==> src/rtl/vga_scan_ctrl.sv <==
// VGA scan controller: pixel-enable divider, H/V timing, integer-upscaled two-page
// framebuffer addressing and a one-pixel registered output stage with border colour.
module vga_scan_ctrl #(
  parameter int CLK_DIV         = 2,
  parameter int RD_LATENCY      = 1,
  parameter int COLOR_BITS      = 1,
  parameter int H_VISIBLE       = 640,
  parameter int H_FP            = 16,
  parameter int H_SYNC          = 96,
  parameter int H_BP            = 48,
  parameter int V_VISIBLE       = 480,
  parameter int V_FP            = 10,
  parameter int V_SYNC          = 2,
  parameter int V_BP            = 33,
  parameter int SYNC_ACTIVE_LOW = 1,
  parameter int FB_WIDTH        = 214,
  parameter int FB_HEIGHT       = 160,
  parameter int SCALE           = 3,
  parameter int A_WIDTH         = 17
) (
  input  logic                    clk,
  input  logic                    n_rst_async,
  input  logic                    fb_page,
  input  logic [3*COLOR_BITS-1:0] border_color,
  output logic [A_WIDTH-1:0]      fb_addr,
  input  logic [3*COLOR_BITS-1:0] fb_pixel,
  output logic [COLOR_BITS-1:0]   vga_r,
  output logic [COLOR_BITS-1:0]   vga_g,
  output logic [COLOR_BITS-1:0]   vga_b,
  output logic                    vga_hsync,
  output logic                    vga_vsync,
  output logic                    page_active,
  output logic                    vblank,
  output logic                    vblank_start
);

  localparam int H_TOTAL = H_VISIBLE + H_FP + H_SYNC + H_BP;
  localparam int V_TOTAL = V_VISIBLE + V_FP + V_SYNC + V_BP;
  localparam int HW      = $clog2(H_TOTAL);
  localparam int VW      = $clog2(V_TOTAL);
  localparam int DW      = $clog2(CLK_DIV);
  localparam int SW      = (SCALE > 1) ? $clog2(SCALE) : 1;
  localparam int PW      = 3 * COLOR_BITS;
  localparam int H_AREA  = (FB_WIDTH * SCALE < H_VISIBLE) ? FB_WIDTH * SCALE : H_VISIBLE;
  localparam int V_AREA  = (FB_HEIGHT * SCALE < V_VISIBLE) ? FB_HEIGHT * SCALE : V_VISIBLE;
  localparam logic [A_WIDTH-1:0] PAGE_SIZE = A_WIDTH'(FB_WIDTH * FB_HEIGHT);
  localparam logic [A_WIDTH-1:0] LINE_STEP = A_WIDTH'(FB_WIDTH);
  localparam logic SYNC_IDLE = (SYNC_ACTIVE_LOW != 0);

  if (CLK_DIV < 2) begin : g_chkDiv
    $error("vga_scan_ctrl: CLK_DIV must be at least 2");
  end
  if (RD_LATENCY > CLK_DIV - 1) begin : g_chkLat
    $error("vga_scan_ctrl: RD_LATENCY must not exceed CLK_DIV-1");
  end
  if (2 * FB_WIDTH * FB_HEIGHT > (2 ** A_WIDTH)) begin : g_chkAddr
    $error("vga_scan_ctrl: A_WIDTH too small for two framebuffer pages");
  end

  logic [DW-1:0]      r_divCnt;
  logic [HW-1:0]      r_hCnt, w_hNxt, r_fbX, w_fbXNxt;
  logic [VW-1:0]      r_vCnt, w_vNxt;
  logic [SW-1:0]      r_xSub, w_xSubNxt, r_ySub, w_ySubNxt;
  logic [A_WIDTH-1:0] r_lineBase, w_lineBaseNxt, r_fbAddr;
  logic [PW-1:0]      r_rgb;
  logic               r_pageActive, r_vblank, r_vblankStart, r_hsync, r_vsync;
  logic               w_pixEn, w_hWrap, w_vWrap, w_xWrap, w_yWrap;
  logic               w_visible, w_area, w_hsWin, w_vsWin, w_vbEnter;

  assign w_pixEn   = (r_divCnt == DW'(CLK_DIV - 1));
  assign w_hWrap   = (r_hCnt == HW'(H_TOTAL - 1));
  assign w_vWrap   = (r_vCnt == VW'(V_TOTAL - 1));
  assign w_xWrap   = (r_xSub == SW'(SCALE - 1));
  assign w_yWrap   = (r_ySub == SW'(SCALE - 1));
  assign w_visible = (r_hCnt < HW'(H_VISIBLE)) && (r_vCnt < VW'(V_VISIBLE));
  assign w_area    = (r_hCnt < HW'(H_AREA)) && (r_vCnt < VW'(V_AREA));
  assign w_hsWin   = (r_hCnt >= HW'(H_VISIBLE + H_FP)) && (r_hCnt < HW'(H_VISIBLE + H_FP + H_SYNC));
  assign w_vsWin   = (r_vCnt >= VW'(V_VISIBLE + V_FP)) && (r_vCnt < VW'(V_VISIBLE + V_FP + V_SYNC));
  assign w_vbEnter = w_hWrap && (r_vCnt == VW'(V_VISIBLE - 1));

  // Next scan position; the line base carries page offset plus fb_y*FB_WIDTH so no multiplier is needed
  always_comb begin
    w_hNxt        = r_hCnt;
    w_vNxt        = r_vCnt;
    w_xSubNxt     = r_xSub;
    w_ySubNxt     = r_ySub;
    w_fbXNxt      = r_fbX;
    w_lineBaseNxt = r_lineBase;
    if (w_hWrap) begin
      w_hNxt    = '0;
      w_xSubNxt = '0;
      w_fbXNxt  = '0;
      if (w_vWrap) begin
        w_vNxt        = '0;
        w_ySubNxt     = '0;
        w_lineBaseNxt = r_pageActive ? PAGE_SIZE : '0;
      end else begin
        w_vNxt = r_vCnt + 1'b1;
        if (w_yWrap) begin
          w_ySubNxt     = '0;
          w_lineBaseNxt = r_lineBase + LINE_STEP;
        end else begin
          w_ySubNxt = r_ySub + 1'b1;
        end
      end
    end else begin
      w_hNxt = r_hCnt + 1'b1;
      if (w_xWrap) begin
        w_xSubNxt = '0;
        w_fbXNxt  = r_fbX + 1'b1;
      end else begin
        w_xSubNxt = r_xSub + 1'b1;
      end
    end
  end

  // Address tracks the held (h,v); colour and syncs for that pixel are registered at the end of its period
  always_ff @(posedge clk or negedge n_rst_async) begin
    if (!n_rst_async) begin
      r_divCnt      <= '0;
      r_hCnt        <= '0;
      r_vCnt        <= '0;
      r_xSub        <= '0;
      r_ySub        <= '0;
      r_fbX         <= '0;
      r_lineBase    <= '0;
      r_fbAddr      <= '0;
      r_pageActive  <= 1'b0;
      r_vblank      <= 1'b0;
      r_vblankStart <= 1'b0;
      r_hsync       <= SYNC_IDLE;
      r_vsync       <= SYNC_IDLE;
      r_rgb         <= '0;
    end else begin
      r_vblankStart <= 1'b0;
      r_divCnt      <= w_pixEn ? '0 : r_divCnt + 1'b1;
      if (w_pixEn) begin
        r_hCnt     <= w_hNxt;
        r_vCnt     <= w_vNxt;
        r_xSub     <= w_xSubNxt;
        r_ySub     <= w_ySubNxt;
        r_fbX      <= w_fbXNxt;
        r_lineBase <= w_lineBaseNxt;
        r_fbAddr   <= w_lineBaseNxt + A_WIDTH'(w_fbXNxt);
        r_vblank   <= (w_vNxt >= VW'(V_VISIBLE));
        if (w_vbEnter) begin
          r_pageActive  <= fb_page;
          r_vblankStart <= 1'b1;
        end
        r_hsync <= w_hsWin ? ~SYNC_IDLE : SYNC_IDLE;
        r_vsync <= w_vsWin ? ~SYNC_IDLE : SYNC_IDLE;
        r_rgb   <= w_area ? fb_pixel : (w_visible ? border_color : '0);
      end
    end
  end

  assign fb_addr      = r_fbAddr;
  assign vga_r        = r_rgb[PW-1 -: COLOR_BITS];
  assign vga_g        = r_rgb[2*COLOR_BITS-1 -: COLOR_BITS];
  assign vga_b        = r_rgb[COLOR_BITS-1:0];
  assign vga_hsync    = r_hsync;
  assign vga_vsync    = r_vsync;
  assign page_active  = r_pageActive;
  assign vblank       = r_vblank;
  assign vblank_start = r_vblankStart;

endmodule

==> config.mk <==
export PLATFORM = ihp-sg13g2
export DESIGN_NAME = vga_scan_ctrl
export DESIGN_NICKNAME = d
export VERILOG_FILES = /design/src/rtl/vga_scan_ctrl.sv
export SDC_FILE = /design/constraint.sdc
export NUM_CORES = 1
export LEC_CHECK = 0
export ABC_AREA = 0
export BUFFER_PORTS_ARGS = -buffer_cell sg13g2_buf_2
export CORE_MARGIN = 25
export CORE_UTILIZATION = 40
export DETAILED_ROUTE_END_ITERATION = 10
export PLACE_DENSITY_LB_ADDON = 0.08
export SYNTH_ARGS = -nofsm -noshare
export SYNTH_HDL_FRONTEND = slang
export SYNTH_SLANG_ARGS = --single-unit
export TNS_END_PERCENT = 5
==> constraint.sdc <==
create_clock -name clk -period 3.1 [get_ports clk]
set_clock_uncertainty 0.15 [all_clocks]
set_input_delay 0.465 -clock clk [delete_from_list [all_inputs] [get_ports clk]]
set_output_delay 0.465 -clock clk [all_outputs]
set_load 0.01 [all_outputs]
==> flow_summary_export.csv, run 1 <==
group,metric,value,unit
outcome,status,"finished with violations",
outcome,violations,"max-fanout violations",
final_layout,fin_util,46.2,%
timing,final_max_slew_viol_count,0,
pwr,peakVddDrop,4.51,mV
die,coreArea,0.0201,mm²
die,rows,37,
timing,period_minus_slack,2.72,ns
min_path,hold_class,"flip-flop to flip-flop",
final_layout,stdcell_count,587,
pwr,finalPower,0.00246,W
global_routing,grt_use_metal4,0,%
cts,cts_buffers,17,
worst_setup_path,path_max_fanout,8,
placement,portBuffers,30,
logic_synthesis,syn_area_per_cell,15.7,µm²
timing,post-route-period-util,87.8,%
timing,tns,0,ns
pwr,p_leak,729,nW
routing,wirelength,15.2,mm
global_routing,grt_use_metal2,13.8,%
routing,vias,3768,
pwr,power.density,265,mW/mm²
placement,dp_cells,567,
placement,hpwl,11.6,mm
cts,clk_latency,0.29,ns
flow_run,drv_cap,0,
global_routing,grt_pass1_wl,25.2,mm
cts,cts_setup_buffers,0,
global_routing,grt_overflow,0,
die,die_w,194,µm
cts,cts.repair.resized,0,
routing,drc,0,
cts,cts.sinks,77,
die,ios,34,
timing,max_freq,367,MHz
routing,dr.pass1.iters,4,
placement,routabilityCongestion,0.464,
final_layout,num-nets-final,595,
final_layout,drive_gt1_share,10.2,%
cts,ctsLongestPathBuffers,2,
worst_setup_path,criticalPathCategory,"flip-flop to flip-flop",
timing,hold_viol,0,
worst_setup_path,worst_ep_arrival_time,2.73,ns
routing,wl_metal3,6.74,mm
routing,wl_metal4,250,µm
routing,vias_per_cell,6.42,
cts,cts_max_level,4,
logic_synthesis,netlist-cell-type-count,36,
die,die_area,0.0378,mm²
worst_setup_path,r2r_setup_slack,0.38,ns
routing,metal2Wirelength,8.21,mm
cts,clk_pin_slew_worst_paths,0.03,ns
logic_synthesis,yosysWarnings,1,
logic_synthesis,syn_nets,541,
timing,whs,0.136,ns
worst_setup_path,required,3.11,ns
timing,relSlewSlack,83.4,%
global_routing,grt_max_degree,17,
cts,postCtsHoldBufs,0,
worst_setup_path,startpoint_type,"flip-flop",
cts,tritoncts,"done",
global_routing,antenna_found_initial,0,
global_routing,metal3_usage,9.07,%
timing,setup_viol,0,
logic_synthesis,syn_inst,532,
final_layout,syn_to_final_growth,11.5,%
timing,rsz0062_at_grt,"no",
global_routing,grt_pass1_vias,3944,
logic_synthesis,yosysSeqAreaShare,45.2,%
logic_synthesis,ys_ff_latch,77,
die,initial_core_util,41.5,%
timing,tightestPinTransition,0.417,ns
routing,initialDrtViolationCount,196,
cts,root_buffer,"buf_8",
global_routing,grt.busiest_layer,"Metal2",
routing,wire_per_inst,25.9,µm
logic_synthesis,syn_area,0.00835,mm²
worst_setup_path,critPathCaptureType,"flip-flop",
logic_synthesis,synth_ff_type,"dfrbpq_1",
die,tap_cells,0,
final_layout,diodes,0,
global_routing,grt_usage,5.60,%
routing,antenna_left,0,
die,fp.dieH,194,µm
timing,drv_fanout,1,
## per-layer routing
metal,part of all wire (%),vias up
Metal2,54,1720
Metal1,-,1985
Metal5,0,-
Metal4,1.6,0
Metal3,44,63
## stage by stage
| stage | cell area, µm² | setup slack (ns) |
|---|---|---|
| global placement | 8540 | 0.401 |
| finish | 9310 | 0.378 |
| CTS | 9310 | 0.369 |
| detailed placement | 8540 | 0.398 |
| floorplan | 8350 | 0.873 |
| global route | 9310 | 0.152 |
## sequential cells by signal, summed over array words and instances, names as in the netlist
name,flops
fb_addr,17
page_active,1
r_divCnt,1
r_fbX,10
r_hCnt,10
r_lineBase,17
r_rgb,3
r_vCnt,10
r_xSub,2
r_ySub,2
vblank,1
vblank_start,1
vga_hsync,1
vga_vsync,1
## worst paths after layout
path,from,endpoint,depth (start not counted)
hold reg to reg,r_hCnt[3],r_hCnt[3],1
setup reg to reg,r_fbX[0],fb_addr[14],12
min in group asynchronous,n_rst_async,r_lineBase[14],1
hold / removal,r_hCnt[3],r_hCnt[3],1
max in group asynchronous,n_rst_async,r_hCnt[0],4
setup / recovery,r_fbX[0],fb_addr[14],12
## worst max-delay path: stages (launching register included)
cell      delay [ns]
dfrbpq_1        0.26
nand3b_1        0.16
nor3_1          0.17
xnor2_1         0.19
a21oi_1         0.15
a221oi_1        0.13
a221oi_1        0.40
a21oi_2         0.17
nor4_1          0.22
nor3_2          0.12
nor3_2          0.20
mux2_1          0.21
o21ai_1         0.04
## placed cells by master, fill, tap and decap left out, types with 17 or more instances in the layout
| cell type | n |
|---|---|
| nand3_1 | 17 |
| xnor2_1 | 38 |
| buf_1 | 41 |
| o21ai_1 | 52 |
| buf_2 | 30 |
| dfrbpq_1 | 77 |
| mux2_1 | 19 |
| nor2_1 | 44 |
| inv_1 | 34 |
| a21oi_1 | 24 |
| nand2_1 | 60 |
## synth_stat cells, types with 2 or more instances
cell type,instances,area [µm²]
a221oi_1,6,87.1
and4_1,6,87.1
xor2_1,11,160
a21oi_1,24,218
buf_8,2,47.2
nand3_1,17,154
and2_1,10,90.7
xnor2_1,38,552
inv_1,31,169
o21ai_1,52,472
a22oi_1,12,130
nor2_1,44,319
nor3_2,5,81.6
or2_1,10,90.7
nor3_1,16,145
nand2_1,60,435
nand3b_1,2,25.4
nor2b_1,7,63.5
buf_1,15,109
mux2_1,19,345
a21oi_2,3,43.5
nand4_1,16,174
dfrbpq_1,77,3770
a21o_1,11,140
nor4_1,5,54.4
buf_4,9,131
nand2b_1,6,54.4
buf_2,10,90.7
## final cells by class
class,instances,area [µm²]
clock buffers,17,749
clock inverters,3,16.3
fillers,1204,10800
inverters,32,176
multi-input cells,387,4020
flip-flops and latches,77,3770
repair buffers,71,570
## logic make-up (layout without fill, tap and decap cells)
group                  count (synthesis)  after routing  synth area share [%]
AO/OA/AOI/OAI                        108            108                  13.1
XOR/XNOR                              49             49                  8.52
buffers and inverters                 68            123                  6.63
flip-flops                            77             77                  45.2
multiplexers                          19             19                  4.13
AND/OR/NAND/NOR                      211            211                  22.5
## report_power, final
part	total, W	internal, W	switching (W)
combinational	0.0000207	0.00000526	0.0000154
clock	0.00111	0.000774	0.000333
sequential	0.00134	0.00133	0.000000626
total	0.00246	0.00211	0.000349
Power figures use the tool's default switching activity.
==> run 2: changes to the inputs <==
MAX_ROUTING_LAYER = Metal4   (was unset)
REMOVE_ABC_BUFFERS = 1   (was unset)
==> run 2 against run 1 <==
The flow still finishes with violations (max-fanout violations). Cell count unchanged. Worst hold slack about the same. Via count decreased by 0.40%.
==> flow_summary_export.csv, run 2 (same netlist as run 1, synthesis figures left out) <==
group,metric,value,unit
outcome,status,"finished with violations",
outcome,violations,"max-fanout violations",
routing,antenna_left,0,
worst_setup_path,r2r_cells,12,
pwr,p_switching,0.000349,W
final_layout,seqCellArea,0.00377,mm²
global_routing,antenna_found_initial,0,
worst_setup_path,criticalPathCategory,"flip-flop to flip-flop",
pwr,p_seq_share,54.2,%
die,coreArea,0.0201,mm²
routing,wirelength,15.0,mm
routing,drc,0,
global_routing,grt_overflow,0,
cts,clk_latency,0.29,ns
timing,hold_viol,0,
final_layout,diodes,0,
timing,relSlewSlack,86.4,%
final_layout,num-fill-cells,1200,
routing,wl_metal4,259,µm
final_layout,multi_input_area,0.00402,mm²
cts,cts.repair.resized,0,
global_routing,grt_usage,7.52,%
die,rows,37,
routing,dr.pass1.iters,4,
pwr,pwr-share-clk,44.9,%
final_layout,final_common_cell,"dfrbpq_1",
die,initial_core_util,41.5,%
final_layout,final_cell_mix,"dfrbpq_1, nand2_1, o21ai_1",
min_path,hp-start,"vga_hsync",
cts,tritoncts,"done",
global_routing,grt_max_degree,17,
die,tap_cells,0,
worst_setup_path,r2r_setup_slack,0.49,ns
routing,wire_per_inst,25.5,µm
min_path,worstHoldPathCells,2,
placement,hpwl,11.3,mm
routing,vias,3753,
cts,ctsLongestPathBuffers,2,
timing,period_minus_slack,2.61,ns
die,die_area,0.0378,mm²
worst_setup_path,timing.rr.end,"fb_addr[14]",
worst_setup_path,path_max_fanout,7,
timing,whs,0.136,ns
die,fp.dieH,194,µm
final_layout,num-nets-final,595,
timing,drv_fanout,1,
global_routing,grt_pass1_wl,24.3,mm
pwr,p_int,0.00211,W
timing,tightestPinTransition,0.340,ns
worst_setup_path,worst_ep_arrival_time,2.62,ns
pwr,power.density,264,mW/mm²
worst_setup_path,required,3.11,ns
timing,setup_viol,0,
timing,final_max_slew_viol_count,0,
global_routing,grt_pass1_vias,3829,
routing,vias_per_cell,6.39,
pwr,combPwrFrac,0.9,%
pwr,p_leak,726,nW
die,ios,34,
cts,cts_buffers,17,
final_layout,stdcell_count,587,
timing,tns,0,ns
worst_setup_path,startpoint_type,"flip-flop",
timing,post-route-period-util,84.2,%
worst_setup_path,critPathCaptureType,"flip-flop",
pwr,peakVddDrop,6.09,mV
routing,wl_metal3,6.68,mm
cts,root_buffer,"buf_8",
placement,routabilityCongestion,0.555,
die,die_w,194,µm
placement,pre_cts_ws,0.273,ns
routing,initialDrtViolationCount,177,
routing,metal2Wirelength,8.02,mm
cts,clk_pin_slew_worst_paths,0.03,ns
placement,portBuffers,30,
final_layout,syn_to_final_growth,11.7,%
cts,cts_max_level,4,
final_layout,drive_gt1_share,10.6,%
min_path,hold_end,"vga_hsync",
worst_setup_path,r2r-start,"r_hCnt[0]",
timing,rsz0062_at_grt,"no",
pwr,switching_share,14.2,%
flow_run,drv_cap,0,
placement,dp_cells,566,
cts,cts.sinks,77,
timing,max_freq,383,MHz
timing,final.setup.worst_slack,0.491,ns
min_path,hold_class,"flip-flop to flip-flop",
## run 2: power groups by stage
stage	sequential, W	clock (W)	combinational, W
2_1_floorplan	0.00135	0	0.000000824
3_3_place_gp	0.00135	0	0.0000214
3_5_place_dp	0.00135	0	0.0000216
4_1_cts	0.00133	0.00113	0.0000217
5_1_grt	0.00133	0.00117	0.0000239
6_report	0.00134	0.00111	0.0000211
## run 2: critical path: stages (launching register included)
cell      delay [ns]
dfrbpq_1        0.22
and4_1          0.25
and4_1          0.29
nand2_1         0.14
a21oi_1         0.16
xnor2_1         0.10
nor2_1          0.24
a21oi_2         0.15
nor4_1          0.21
nor3_2          0.12
nor3_2          0.20
mux2_1          0.21
o21ai_1         0.04
## run 2: worst max path at each step
stage / start / endpoint
final: r_hCnt[0] / fb_addr[14]
after global routing: r_xSub[1] / fb_addr[14]
after CTS: r_fbX[0] / fb_addr[14]
after detailed placement: r_fbX[0] / fb_addr[14]
after global placement: r_fbX[0] / fb_addr[14]
after floorplan: r_hCnt[1] / fb_addr[14]
## run 2: area by class of cell
type	instances	share of cell area [%]
clock inverters	3	0.175
clock buffers	17	8.04
multi-input cells	387	43.1
flip-flops and latches	77	40.5
repair buffers	71	6.30
inverters	32	1.89
## run 2: what timing repair did
action                     in CTS  in global routing
hold buffers                    0                  0
setup buffers                   0                  1
setup endpoints to repair       0                  4
## run 2: layer usage
layer	vias to the layer above	global-route usage, %	share of wire [%]
Metal2	1717	13.3	54
Metal1	1980	-	-
Metal3	56	8.80	45
Metal4	0	0.0803	1.7
Metal5	-	-	0
## run 2: metrics by stage
step	utilization [%]	area, µm²	total power (W)
global route	46.3	9320	0.00252
CTS	46.2	9300	0.00248
finish	46.3	9320	0.00246
global placement	42.4	8530	0.00137
detailed placement	42.4	8530	0.00137
floorplan	-	7970	0.00135
==> run 3: changes to the inputs <==
clock period = 2.5 ns   (was 3.1 ns; I/O delays follow)
==> run 3 against run 2 <==
The flow still finishes with violations (max-fanout violations). Clock power increased by 23%. Sequential power increased by 24%. Register-to-register slack got worse by 0.42 ns. Die area unchanged. First-iteration DRC count decreased by 4.5%. Non-clock buffer count increased by 55. Global-route usage increased by 0.33 points. Worst setup slack got worse by 0.42 ns. Total power increased by 24%. Largest cell class unchanged.
==> flow_summary_export.csv, run 3 (same netlist as run 1, synthesis figures left out) <==
group,metric,value,unit
outcome,status,"finished with violations",
outcome,violations,"max-fanout violations",
global_routing,grt_pass1_wl,25.5,mm
placement,dp_cells,610,
cts,cts_max_level,4,
routing,drc,0,
routing,initialDrtViolationCount,169,
die,die_area,0.0378,mm²
worst_setup_path,r2r_cells,14,
worst_setup_path,criticalPathCategory,"flip-flop to flip-flop",
pwr,switching_share,14.2,%
worst_setup_path,timing.rr.end,"fb_addr[12]",
final_layout,seqCellArea,0.00377,mm²
die,coreArea,0.0201,mm²
timing,relSlewSlack,86.3,%
routing,vias,3938,
timing,drv_fanout,1,
timing,rsz0062_at_grt,"yes",
cts,root_buffer,"buf_8",
pwr,p_leak,699,nW
cts,clk_latency,0.29,ns
final_layout,num-nets-final,650,
timing,period_minus_slack,2.43,ns
global_routing,grt_usage,7.84,%
timing,post-route-period-util,97.1,%
die,die_w,194,µm
worst_setup_path,critPathCaptureType,"flip-flop",
global_routing,grt_pass1_vias,4132,
min_path,hold_end,"page_active",
placement,portBuffers,30,
final_layout,drive_gt1_share,11.7,%
worst_setup_path,r2r_setup_slack,0.07,ns
worst_setup_path,required,2.53,ns
pwr,peakVddDrop,5.13,mV
flow_run,drv_cap,0,
final_layout,final_common_cell,"buf_1",
timing,hold_viol,0,
timing,max_freq,412,MHz
cts,cts_buffers,17,
pwr,p_seq_share,54.2,%
global_routing,grt_max_degree,17,
timing,final_max_slew_viol_count,0,
min_path,worstHoldPathCells,3,
die,ios,34,
worst_setup_path,worst_ep_arrival_time,2.46,ns
worst_setup_path,path_max_fanout,4,
final_layout,final_cell_mix,"buf_1, dfrbpq_1, nand2_1",
cts,tritoncts,"done",
final_layout,stdcell_count,642,
timing,tightestPinTransition,0.344,ns
pwr,p_int,0.00262,W
die,rows,37,
worst_setup_path,r2r-start,"r_hCnt[2]",
routing,vias_per_cell,6.13,
routing,antenna_left,0,
final_layout,syn_to_final_growth,17.1,%
cts,cts.sinks,77,
pwr,pwr-share-clk,44.9,%
global_routing,grt_overflow,0,
pwr,power.density,312,mW/mm²
routing,wirelength,15.7,mm
pwr,p_switching,0.000432,W
timing,setup_viol,0,
pwr,combPwrFrac,0.9,%
final_layout,diodes,0,
worst_setup_path,startpoint_type,"flip-flop",
die,fp.dieH,194,µm
die,initial_core_util,41.5,%
cts,postCtsHoldBufs,0,
final_layout,num-fill-cells,1200,
final_layout,multi_input_area,0.00407,mm²
cts,ctsLongestPathBuffers,2,
global_routing,antenna_found_initial,0,
min_path,hp-start,"fb_page",
die,tap_cells,0,
placement,hpwl,11.8,mm
routing,wire_per_inst,24.4,µm
min_path,hold_class,"primary input to flip-flop",
routing,dr.pass1.iters,4,
cts,clk_pin_slew_worst_paths,0.03,ns
placement,routabilityCongestion,0.556,
timing,whs,0.109,ns
==> run 3: cell types whose count changed in the layout (fill, tap and decap cells not counted), moves of 2 or more <==
cell	previous run	this run
and4_1	6	4
and4_2	0	2
buf_1	39	89
buf_2	31	36
nor4_1	5	3
nor4_2	1	3
==> run 3: metrics by stage <==
step                power (W)  util [%]  setup slack, ns  cell area [µm²]  setup TNS [ns]
floorplan             0.00167         -           -0.212             7970          -0.943
global placement      0.00170      44.1          0.00123             8880               0
detailed placement    0.00170      44.1           0.0159             8880               0
CTS                   0.00308      48.0           0.0268             9670               0
global route          0.00314      48.5           -0.148             9780          -0.889
finish                0.00305      48.5           0.0721             9780               0
==> run 3: worst max-delay path: stages (launching register included) <==
cell and delay (ns):
dfrbpq_1 0.18, and4_2 0.21, nand4_1 0.14, o21ai_1 0.20, nand3_1 0.16, a221oi_1 0.23, a221oi_1 0.18, buf_8 0.12
nor3_2 0.15, nor4_2 0.07, nor3_2 0.16, buf_1 0.12, o21ai_1 0.06, nor2b_1 0.08, mux2_1 0.10
==> run 3: worst max path at each step <==
stage / start / endpoint
finish: r_hCnt[2] / fb_addr[12]
global route: r_hCnt[0] / fb_addr[13]
CTS: r_xSub[1] / fb_addr[14]
detailed placement: r_xSub[1] / fb_addr[16]
global placement: r_xSub[1] / fb_addr[14]
floorplan: r_hCnt[1] / fb_addr[14]
==> run 3: cell type report <==
| cell class | instances | share of cell area, % |
|---|---|---|
| Multi-Input combinational cell | 387 | 41.6 |
| Sequential cell | 77 | 38.6 |
| Timing Repair Buffer | 126 | 10.2 |
| Clock buffer | 17 | 7.67 |
| Inverter | 32 | 1.80 |
| Clock inverter | 3 | 0.167 |
==> run 3: timing repair <==
action	4_1_cts	5_1_grt
setup buffers	2	10
pin swaps	2	19
gates resized for setup	1	7
setup endpoints to repair	3	9
==> run 3: per-layer routing <==
layer	GRT usage (%)	wire, µm	up-vias
Metal2	13.9	8500	1790
Metal3	9.20	6940	55
Metal1	-	-	2093
Metal4	0	233	0
Metal5	-	0	-
==> run 3: power by group through the flow <==
| stage | logic [W] | clock network, W | registers [W] |
|---|---|---|---|
| 6_report | 0.0000267 | 0.00137 | 0.00166 |
| 5_1_grt | 0.0000302 | 0.00145 | 0.00165 |
| 2_1_floorplan | 0.00000101 | 0 | 0.00167 |
| 4_1_cts | 0.0000278 | 0.00140 | 0.00166 |
| 3_3_place_gp | 0.0000272 | 0 | 0.00167 |
| 3_5_place_dp | 0.0000278 | 0 | 0.00167 |
